### src/rtl/logic_unit_pipe.sv
// logic_unit_pipe: pipelined bitwise NOT/AND/OR/XOR unit with valid/ready flow control
// Ports:
//   clk, rst                      clock, asynchronous active-high reset
//   in_valid/in_ready             upstream handshake for operands in_a, in_b, in_op
//   in_op                         00 ~a, 01 a&b, 10 a|b, 11 a^b
//   out_valid/out_ready           downstream handshake for out_data and out_zero
//   out_zero                      out_data is all zeros
module logic_unit_pipe #(
    parameter int WIDTH  = 8,
    parameter int STAGES = 2
) (
    input  logic             clk,
    input  logic             rst,
    input  logic             in_valid,
    output logic             in_ready,
    input  logic [WIDTH-1:0] in_a,
    input  logic [WIDTH-1:0] in_b,
    input  logic [1:0]       in_op,
    output logic             out_valid,
    input  logic             out_ready,
    output logic [WIDTH-1:0] out_data,
    output logic             out_zero
);
    logic [STAGES-1:0] v_q, v_d, z_q, z_d;
    logic [WIDTH-1:0]  d_q [STAGES];
    logic [WIDTH-1:0]  d_d [STAGES];
    logic [STAGES:0]   en;
    logic [WIDTH-1:0]  res;
    always_comb begin
        res = in_op == 2'b00 ? ~in_a :
              in_op == 2'b01 ? in_a & in_b :
              in_op == 2'b10 ? in_a | in_b : in_a ^ in_b;
    end
    // a stage may advance if it is empty or the stage after it advances;
    // evaluated from the output back so the ready chain settles in one pass
    always_comb begin
        en[STAGES] = out_ready;
        for (int k = STAGES - 1; k >= 0; k--)
            en[k] = !v_q[k] | en[k+1];
    end
    assign in_ready = en[0];
    always_comb begin
        v_d = v_q;
        z_d = z_q;
        d_d = d_q;
        if (en[0]) begin
            v_d[0] = in_valid;
            d_d[0] = res;
            z_d[0] = res == '0;
        end
        for (int k = 1; k < STAGES; k++)
            if (en[k]) begin
                v_d[k] = v_q[k-1];
                d_d[k] = d_q[k-1];
                z_d[k] = z_q[k-1];
            end
    end
    always_ff @(posedge clk or posedge rst) begin
        if (rst) begin
            v_q <= '0;
            z_q <= '0;
            d_q <= '{default: '0};
        end else begin
            v_q <= v_d;
            z_q <= z_d;
            d_q <= d_d;
        end
    end
    assign out_valid = v_q[STAGES-1];
    assign out_data  = d_q[STAGES-1];
    assign out_zero  = z_q[STAGES-1];
endmodule
### config.mk
export PLATFORM = asap7
export DESIGN_NAME = logic_unit_pipe
export DESIGN_NICKNAME = d
export VERILOG_FILES = /design/src/rtl/logic_unit_pipe.sv
export SDC_FILE = /design/constraint.sdc
export NUM_CORES = 1
export LEC_CHECK = 0
export BUFFER_PORTS_ARGS = -buffer_cell BUFx2_ASAP7_75t_R
export CAP_MARGIN = 0
export CELL_PAD_IN_SITES_DETAIL_PLACEMENT = 1
export CELL_PAD_IN_SITES_GLOBAL_PLACEMENT = 2
export CORE_UTILIZATION = 39
export CORNER = WC
export DETAILED_ROUTE_END_ITERATION = 8
export PLACE_DENSITY_LB_ADDON = 0.15
export SLEW_MARGIN = 0
export SYNTH_ARGS = -nofsm -noshare
export SYNTH_HDL_FRONTEND = slang
export SYNTH_SLANG_ARGS = --single-unit
export TNS_END_PERCENT = 1
### constraint.sdc
# times in ps, capacitances in fF
create_clock -name clk -period 690 [get_ports clk]
set_clock_uncertainty 20 [all_clocks]
set_input_delay 138 -clock clk [delete_from_list [all_inputs] [get_ports clk]]
set_output_delay 138 -clock clk [all_outputs]
set_load 1 [all_outputs]
=== Word level (Yosys, flattened, before mapping) ===
Index checks and enable logic that the tools add are counted.

* Register bits after elaboration: 20
* Output and inout bits: 11

* Equality and inequality tests: 2
* Mux-type cells: 3
* Bitwise logic cells: 6
* Reduce and logical (&&, ||, !) cells: 4

{| class="wikitable"
|+ Operators with widths
! cell !! number
|-
| 8-bit 2-to-1 mux || 3
|-
| 8-bit AND || 1
|-
| 8-bit logical NOT || 1
|-
| 8-bit NOT || 1
|-
| 8-bit OR || 1
|-
| 8-bit bitwise XOR || 1
|-
| 2-bit by 1-bit equality test with 1-bit output (second input constant) || 1
|-
| 2-bit equality test (second input constant) || 1
|-
| 1-bit logical NOT || 2
|-
| 2-bit logical NOT || 1
|-
| 1-bit OR || 2
|}

=== Longest topological paths before layout ===
Gate-level depths: netlist of run 1.

* Depth in word-level cells: 5
* Mapped depth: 7

=== Worst setup path before layout of run 1 ===
No wires, ideal clock.

* Kind: in2reg
* Start point: input port in_b[6]
* End point: register z_q[0]
* Arrival: 419.5 ps
* Required time: 659.1 ps
* Setup slack: 239.6 ps
* Stages: 7
* Path buffers: 2
* Cells stage by stage: BUFx4f > AND2x2 > AO221x1 > OA211x2 > OA33x2 > AO32x1 > BUFx3

* Word-level cells in the longest chain between the ends: 5
* Elaborated cells on any way between the ends: 7

{| class="wikitable"
|+ RTL lines
! element !! RTL line !! text
|-
| start: declaration || 17 || <nowiki>input logic [WIDTH-1:0] in_b,</nowiki>
|-
| 8-bit bitwise XOR or 8-bit OR (tied branches) || 32 || <nowiki>in_op == 2'b10 ? in_a | in_b : in_a ^ in_b;</nowiki>
|-
| 8-bit 2-to-1 mux || 32 ||
|-
| 8-bit 2-to-1 mux * || 31 || <nowiki>in_op == 2'b01 ? in_a & in_b :</nowiki>
|-
| 8-bit 2-to-1 mux * || 30 || <nowiki>res = in_op == 2'b00 ? ~in_a :</nowiki>
|-
| 8-bit logical NOT * || 49 || <nowiki>z_d[0] = res == '0;</nowiki>
|-
| end signal: assignment || 65 || <nowiki>z_q <= z_d;</nowiki>
|-
| end: declaration || 24 || <nowiki>logic [STAGES-1:0] v_q, v_d, z_q, z_d;</nowiki>
|}

Every way passes the cells marked *; elsewhere a longest branch is shown, timed or not.
A chain may end at the register's enable or synchronous reset.

=== Final worst setup path of run 1 ===
* Start point: register v_q[1]
* End point: output port in_ready

* Word-level cells in the longest chain between the ends: 3

{| class="wikitable"
|+ RTL lines
! element !! RTL line !! text
|-
| start: declaration || 24 ||
|-
| start signal: assignment || 64 || <nowiki>v_q <= v_d;</nowiki>
|-
| 1-bit logical NOT || 39 || <nowiki>en[k] = !v_q[k] | en[k+1];</nowiki>
|-
| 1-bit OR (2 in series) || 39 ||
|-
| end: declaration || 15 || <nowiki>output logic in_ready,</nowiki>
|}

No other way between the ends.

==> metrics.yaml, run 1 <==
status: "finished, final reports clean"
worst_setup_path_start_kind: "register"
rr_worst_depth: 5
min-delay-start: "v_q[0]$_DFFE_PP0P_"
crit_family: "simple AND/OR/NAND/NOR gates"
finalHoldViolCount: 0
cts_hold_buf: 0
cts_buffer_depth: 2
rsz0062_at_grt: "false"
drt_pass1_iterations: 2
initial_core_util: 0.396
core_um2: 57.6
synth_cell_types: 35
drive_above_1_share: 0.366
synth_most_common_cell: "INVx1"
vias_per_cell: 5.99
place_hpwl_um: 336
dominantRegCellSynth: "DFFASRHQNx1"
cp_slowest_cell: "DFFASRHQNx1"
peakVddDrop_uv: 504
finalSetupViolCount: 0
reg2reg_slack_ps: 296
final-max-slew-violation-count: 0
finalNetCount: 236
clock-sinks: 20
synth.avg_cell_area_um2: 0.126
p_leak_nw: 216
fill_cells: 403
grt.overflow.total: 0
dr.first_iter.drc_count: 44
yosysWarnings: 1
worstPathArrival_ps: 370
p_int_mw: 0.0474
whs_endpoint: "v_q[1]$_DFFE_PP0P_"
relSlewSlack: 0.213
numPortBuffers: 32
post-route-period-util: 0.765
path_buf_inv: 2
swShare: 0.317
grtUsageTotal: 0.0604
slowest_delay_ps: 104
synthDominantCellAreaShare: 0.332
clock_latency_ps: 67
power_density_nw_per_um2: 2730
path_max_fanout: 12
min_path_type: "reg -> reg"
holdPathStages: 1
fmax_mhz: 1890
wirelength_um: 420
path_cells: "OR2x2, NOR2x1, INVx1, BUFx2"
synth_common_cells: "INVx1, DFFASRHQNx1, NAND2x1"
crit_path_end_kind: "output pin"
grt_pass1_vias: 1629
cp.required_ps: 532
die-height_um: 9.65
cts_htree_levels: 1
pre_cts_slack_ps: 168
post-cts-setup-buffer-count: 0
die_area_um2: 93.0
yosys-top-cells-area: "DFFASRHQNx1, OA21x2, NAND2x1"
syn_to_final_growth_pct: 11.9
power.total_mw: 0.0698
ys_seq_area_frac: 0.332
p_comb_frac: 0.358
grt_pass1_wl_um: 711
power_frac_seq: 0.428
p_clk_frac: 0.214
tritoncts: "built"
period_minus_slack_ps: 528
finalWorstSetupSlack_ps: 162
wire_per_inst_um: 1.56
postRouteAntennaNets: 0
clockRootBuffer: "BUFx2"
r2r_end: "z_q[0]$_DFFE_PP0P_"
cts_buffers: 3
yosysTopAreaCell: "DFFASRHQNx1"
drv_cap: 0
r2r-start: "v_q[1]$_DFFE_PP0P_"
syn-cell-area_um2: 22.8
synth-async-reset-ratio: 1.00
tightest_slew_ps: 252
drc_errors: 0
synth_cells: 181
worstSetupPathType: "reg -> out"
io_pins: 33
die_x_um: 9.65
yosys_register_bits: 20
gp_congestion: 0.504
num_antenna_cells: 0
cts_repair_resize_count: 0
fin_tns_setup_ps: 0
p_sw_mw: 0.0221
num_rows: 28
vias: 1610
grt_max_degree: 22
clkTransAtPathRegs_ps: 47
## how the worst max path moves through the flow
stage	startpoint	endpoint	slack [ps]	depth (start not counted)
final	v_q[1]$_DFFE_PP0P_	in_ready	162	4
after CTS	v_q[1]$_DFFE_PP0P_	in_ready	156	4
after global placement	in_op[1]	z_q[0]$_DFFE_PP0P_	177	6
after floorplan	in_b[6]	z_q[0]$_DFFE_PP0P_	240	7
after global routing	v_q[1]$_DFFE_PP0P_	in_ready	134	4
after detailed placement	in_op[1]	z_q[0]$_DFFE_PP0P_	168	6
## placed cells by master, fill, tap and decap left out, types with 2 or more instances in the layout
cell type	n
AND2x2	8
AND3x1	4
AND4x1	3
AO21x1	5
AO221x1	3
AO32x1	6
AOI21x1	3
BUFx2	36
DFFASRHQNx1	20
INVx1	28
NAND2x1	16
NOR2x1	7
OA211x2	8
OA21x2	15
OAI21x1	6
OAI22x1	2
OR2x2	4
OR3x1	4
OR5x1	2
TIEHIx1	20
XNOR2x1	3
## kinds of logic after synthesis
| group | after synthesis | share of synthesized area |
|---|---|---|
| DFF | 20 | 0.332 |
| other | 1 | 0.00192 |
| buffers and inverters | 53 | 0.168 |
| and+or+nand+nor | 52 | 0.211 |
| xor gates and xnor gates | 4 | 0.0301 |
| AOI/OAI and AO/OA | 51 | 0.256 |
## sequential cells by signal, indices dropped and copies added (netlist names)
register / count
d_q: 8
out_data: 8
v_q: 2
z_q: 2
## metrics by stage
| stage | area [um2] | std cells | hold slack (ps) | utilization |
|---|---|---|---|---|
| 2_1_floorplan | 23.6 | 200 | 61.7 | - |
| 3_3_place_gp | 25.1 | 265 | 66.4 | 0.436 |
| 3_5_place_dp | 25.1 | 265 | 65.4 | 0.436 |
| 4_1_cts | 25.5 | 269 | 64.7 | 0.443 |
| 5_1_grt | 25.5 | 269 | 70.0 | 0.443 |
| 6_report | 25.5 | 269 | 63.3 | 0.443 |
## layout make-up
class,instances,area (um2),area share
Sequential cell,20,7.58,0.297
Multi-Input combinational cell,107,11.3,0.445
Tie cell,20,0.875,0.0343
Timing Repair Buffer,33,2.41,0.0943
Clock buffer,4,0.394,0.0154
Inverter,29,1.28,0.0503
Tap cell,56,1.63,0.0640
## routing by layer
| metal | track usage | wire length, um | vias to the layer above | part of all wire |
|---|---|---|---|---|
| M1 | - | - | 641 | - |
| M2 | 0.121 | 156 | 894 | 0.37 |
| M3 | 0.131 | 215 | 59 | 0.51 |
| M4 | 0.0168 | 29 | 16 | 0.069 |
| M5 | 0.0241 | 19 | 0 | 0.045 |
| M6 | 0 | 0 | 0 | 0 |
| M7 | 0 | 0 | - | 0 |
## power groups by stage
stage	logic (mW)	registers [mW]	clock network [mW]
after CTS	0.0253	0.0300	0.0152
after floorplan	0.0225	0.0304	0
final	0.0250	0.0299	0.0149
after detailed placement	0.0252	0.0307	0
after global placement	0.0248	0.0306	0
after global routing	0.0267	0.0302	0.0162
Note: power is estimated with default switching activity, not from simulation.
==> run 2: changes to the inputs <==
Settings changed: CORE_UTILIZATION 39 to 36.
Clock period 690 ps to 510 ps, I/O delays scaled along.
==> run 2 against run 1 <==
Clock power fell by 3%. Combinational power rose by 36%. Routed wire length did not move. Global-route usage fell by 0.65 points. Design area rose by 0.40%. Final cell count rose by 1.5%. Non-clock buffer count rose by 3. Worst hold slack got worse by 20 ps. Register-to-register slack got worse by 150 ps. Utilization fell by 2.8 points. Die area rose by 6.6%. Sequential power rose by 35%. Highest routed layer unchanged.
==> metrics.yaml, run 2 (same netlist as run 1, synthesis figures left out) <==
status: "finished, final reports clean"
holdPathStages: 2  # +1
postRouteAntennaNets: 0  # unchanged
fill_cells: 442  # +9.7%
wire_per_inst_um: 1.54  # -1.5%
relSlewSlack: 0.200  # -0.0132
worstSetupPathType: "reg -> out"
crit_path_end_kind: "output pin"
tritoncts: "built"
peakVddDrop_uv: 596  # +18%
num_antenna_cells: 0  # unchanged
place_hpwl_um: 340  # +1.1%
io_pins: 33  # unchanged
grt.overflow.total: 0  # unchanged
grt_max_degree: 21  # -4.5%
top_layer: "M5"
tightest_slew_ps: 256  # +4.21 ps
gp_congestion: 0.510  # +1.1%
drc_errors: 0  # unchanged
wirelength_um: 420  # unchanged
m2Wirelength_um: 166  # +6.4%
power_density_nw_per_um2: 3480  # +27%
cts_buffer_depth: 2  # unchanged
dr.first_iter.drc_count: 25  # -43%
final_cell_mix: "BUFx2, INVx1, DFFASRHQNx1, TIEHIx1, NAND2x1"
grtUsageTotal: 0.0538  # -0.00655
die_area_um2: 99.2  # +6.6%
initial_core_util: 0.369  # -0.0268
finalNetCount: 239  # +1.3%
rsz0062_at_grt: "false"
clkTransAtPathRegs_ps: 47  # about the same
path_max_fanout: 8  # -4
fin_tns_setup_ps: 0  # unchanged
worst_setup_path_start_kind: "register"
grt_pass1_wl_um: 705  # -0.84%
p_leak_nw: 216  # -0.23%
route.m4.wl_um: 23  # -21%
finalWorstSetupSlack_ps: 58.5  # -104 ps
core_um2: 61.7  # +7.2%
vias: 1565  # -2.8%
min_path_type: "in -> reg"
cp.required_ps: 388  # -144 ps
cts_hold_buf: 0  # unchanged
cts_htree_levels: 1  # unchanged
worstPathArrival_ps: 329  # -40 ps
cts_repair_resize_count: 0  # unchanged
post-route-period-util: 0.885
pre_cts_slack_ps: 69.6  # -98.1 ps
fmax_mhz: 2210
mostFrequentLayoutCell: "BUFx2"
clockRootBuffer: "BUFx2"
rr_worst_depth: 5  # unchanged
period_minus_slack_ps: 451
post-cts-setup-buffer-count: 0  # unchanged
final-max-slew-violation-count: 0  # unchanged
die-height_um: 9.96  # +3.2%
drive_above_1_share: 0.372  # +0.00590
cts_buffers: 3  # unchanged
clock_latency_ps: 66  # -2 ps
drv_cap: 0  # unchanged
dr_wl_m3_um: 210  # -2.3%
syn_to_final_growth_pct: 12.3
num_rows: 29  # +3.6%
vias_per_cell: 5.73  # -4.2%
finalHoldViolCount: 0  # unchanged
drt_pass1_iterations: 3  # +1
numPortBuffers: 32  # unchanged
grt_pass1_vias: 1620  # -0.55%
finalSetupViolCount: 0  # unchanged
die_x_um: 9.96  # +3.2%
clock-sinks: 20  # unchanged
## run 2: cell types whose count changed in the layout (fill, tap and decap cells not counted), sizes merged
| cell | before | now |
|---|---|---|
| BUF | 37 | 39 |
## run 2: stage by stage
stage	utilization	instances	area, um2	hold slack [ps]	power (mW)
after floorplan	-	200	23.6	61.7	0.0714
after global placement	0.411	270	25.4	64.9	0.0752
after detailed placement	0.411	270	25.4	65.9	0.0758
after CTS	0.415	273	25.6	40.9	0.0901
after global routing	0.415	273	25.6	37.9	0.0931
final	0.415	273	25.6	43.0	0.0891
## run 2: final cells by class
cell class / instances / area [um2] / share of cell area
Multi-Input combinational cell: 107 / 11.3 / 0.443
Sequential cell: 20 / 7.58 / 0.296
Timing Repair Buffer: 36 / 2.62 / 0.102
Tap cell: 58 / 1.69 / 0.0660
Inverter: 29 / 1.28 / 0.0501
Tie cell: 20 / 0.875 / 0.0341
Clock buffer: 3 / 0.219 / 0.00854
## run 2: report_power, final
part | internal [mW] | switching [mW]
Clock | 0.00477 | 0.00978
Sequential | 0.0375 | 0.00288
Combinational | 0.0171 | 0.0168
Total | 0.0593 | 0.0295
## run 2: critical path, cell delays in order (launching register included)
cell and delay, ps:
DFFASRHQNx1 111, OR2x2 48, NOR2x1 20, INVx1 40
BUFx2 45
## run 2: layer usage
metal  track usage  vias up
M7               0        -
M6               0        0
M5          0.0246        0
M4          0.0116       17
M3           0.112       56
M2           0.113      850
M1               -      642
## run 2: path summary, 6_finish.rpt
kind | startpoint | to | slack (ps)
worst min register to register | v_q[0]$_DFFE_PP0P_ | v_q[1]$_DFFE_PP0P_ | 64
worst min-delay path | in_valid | v_q[0]$_DFFE_PP0P_ | 43
min in group asynchronous | rst | v_q[1]$_DFFE_PP0P_ | 75
max in group asynchronous | rst | d_q[13]$_DFFE_PP0P_ | 342
worst max-delay path | v_q[1]$_DFFE_PP0P_ | in_ready | 59
worst max register to register | v_q[1]$_DFFE_PP0P_ | d_q[10]$_DFFE_PP0P_ | 147
==> run 3: changes to the inputs <==
==> constraint.sdc (replaced) <==
# times in ps, capacitances in fF
create_clock -name clk -period 510 [get_ports clk]
set_clock_uncertainty 20 [all_clocks]
set_input_delay 25.5 -clock clk [delete_from_list [all_inputs] [get_ports clk]]
set_output_delay 25.5 -clock clk [all_outputs]
set_load 1 [all_outputs]
==> run 3 against run 2 <==
Routed wire length up 0.95%. Clock power is 42% higher. Critical path depth is the same. Worst hold slack worse by 30 ps. Sequential power about the same. Total power increased by 7.2%. Non-clock buffer count grew 4. Combinational power about the same. Global-route usage about the same. Largest cell class unchanged. First-iteration DRC count grew 32%. Largest power group unchanged. Utilization rose by 0.76 points. Critical path type unchanged. Register-to-register slack got worse by 35 ps.
==> metrics.yaml, run 3 (same netlist as run 1, synthesis figures left out) <==
status: "finished, final reports clean"
drc_errors: 0  # unchanged
clockRootBuffer: "BUFx2"
fin_tns_setup_ps: 0  # unchanged
fmax_mhz: 2380  # +7.5%
finalHoldViolCount: 0  # unchanged
p_comb_frac: 0.361  # -0.021
die-height_um: 9.96  # unchanged
die_area_um2: 99.2  # unchanged
pre_cts_slack_ps: 101  # +31.2 ps
grt_max_degree: 22  # +4.8%
cts_buffer_depth: 2  # unchanged
drive_above_1_share: 0.386  # +0.0143
postRouteAntennaNets: 0  # unchanged
peakVddDrop_uv: 675  # +13%
initial_core_util: 0.369  # unchanged
crit_path_end_kind: "output pin"
drv_cap: 0  # unchanged
cts_htree_levels: 1  # unchanged
cp.required_ps: 465  # +77 ps
io_pins: 33  # unchanged
period_minus_slack_ps: 420  # -31.6 ps
num_rows: 29  # unchanged
post-cts-setup-buffer-count: 0  # unchanged
final_cell_mix: "BUFx2, INVx1, DFFASRHQNx1, TIEHIx1, NAND2x1"
power_frac_seq: 0.424  # -0.030
min_path_type: "in -> reg"
grt_pass1_vias: 1632  # +0.74%
dr_wl_m3_um: 218  # +3.8%
clock-sinks: 20  # unchanged
worstSetupPathType: "reg -> out"
clock_latency_ps: 68  # +3 ps
p_int_mw: 0.0648  # +9.2%
tightest_slew_ps: 258  # +1.65 ps
dr.first_iter.drc_count: 33  # +32%
p_clk_frac: 0.215  # +0.052
num_antenna_cells: 0  # unchanged
grt.overflow.total: 0  # unchanged
tritoncts: "built"
drt_pass1_iterations: 4  # +1
vias_per_cell: 5.65  # -1.4%
wire_per_inst_um: 1.53  # -0.86%
fin_util: 0.423  # +0.00756
min-delay-start: "out_ready"
syn_to_final_growth_pct: 14.4
crit_start: "v_q[1]$_DFFE_PP0P_"
rsz0062_at_grt: "false"
power.total_mw: 0.0955  # +7.2%
wirelength_um: 424  # +0.95%
grt_pass1_wl_um: 698  # -0.99%
power_density_nw_per_um2: 3660  # +5.3%
hold_slack_ps: 13.3  # -29.7 ps
p_leak_nw: 223  # +3.3%
top_layer: "M5"
final-max-slew-violation-count: 0  # unchanged
finalNetCount: 243  # +1.7%
mostFrequentLayoutCell: "BUFx2"
p_sw_mw: 0.0305  # +3.3%
r2r-start: "v_q[1]$_DFFE_PP0P_"
path_max_fanout: 12  # +4
die_x_um: 9.96  # unchanged
route.m4.wl_um: 24  # +4.3%
cts_buffers: 3  # unchanged
swShare: 0.319  # -0.0120
finalSetupViolCount: 0  # unchanged
m2Wirelength_um: 161  # -3.0%
finalWorstSetupSlack_ps: 90.1  # +31.6 ps
worstPathArrival_ps: 374  # +45 ps
numPortBuffers: 32  # unchanged
place_hpwl_um: 339  # -0.32%
vias: 1572  # +0.45%
relSlewSlack: 0.195  # -0.00515
core_um2: 61.7  # unchanged
worst_setup_path_start_kind: "register"
grtUsageTotal: 0.0539  # +0.000114
gp_congestion: 0.514  # +0.92%
post-route-period-util: 0.823  # -0.0620
clkTransAtPathRegs_ps: 52  # +5 ps
[run 3: cell types whose count changed in the layout (fill, tap and decap cells not counted)]
cell	delta
BUFx2	+4
BUFx8	+1
[run 3: area by class of cell]
type / instances / area, um2
inverter: 29 / 1.28
tie: 20 / 0.875
timing repair buffer: 40 / 2.92
clock buffer: 4 / 0.394
sequential: 20 / 7.58
multi-input combinational: 107 / 11.3
fill: 421 / 35.6
tap: 58 / 1.69
[run 3: stage by stage]
step / std cells / instance area [um2]
floorplan: 200 / 23.6
global route: 278 / 26.1
CTS: 278 / 26.1
finish: 278 / 26.1
global placement: 267 / 25.2
detailed placement: 267 / 25.2
[run 3: per-layer routing]
metal	GRT usage	vias to the layer above
M1	-	653
M2	0.101	855
M5	0.0229	0
M7	0	-
M3	0.122	46
M4	0.0145	18
M6	0	0
[run 3: worst paths after layout]
path,cells after the start,to,slack (ps)
worst max-delay path,4,in_ready,90
worst min-delay path,4,v_q[1]$_DFFE_PP0P_,13
worst max register to register,5,d_q[10]$_DFFE_PP0P_,112
worst min register to register,1,d_q[15]$_DFFE_PP0P_,66
max in group asynchronous,3,out_data[5]$_DFFE_PP0P_,392
min in group asynchronous,3,out_data[6]$_DFFE_PP0P_,20
[run 3: worst max-delay path, stage by stage, from the launching register on]
cell         delay (ps)
DFFASRHQNx1         106
OR2x2                72
NOR2x1               34
INVx1                47
BUFx2                46
[run 3: power groups by stage]
stage          Clock, mW  Combinational (mW)  Sequential, mW
6_report          0.0206              0.0344          0.0405
5_1_grt           0.0219              0.0366          0.0408
4_1_cts           0.0211              0.0349          0.0406
3_5_place_dp           0              0.0340          0.0415
3_3_place_gp           0              0.0335          0.0415
2_1_floorplan          0              0.0303          0.0410
[run 3: timing repair]
item	CTS	global route
resized for setup	0	0
endpoints found under the setup margin	0	0
hold buffers	7	0
hold endpoints to repair	25	0
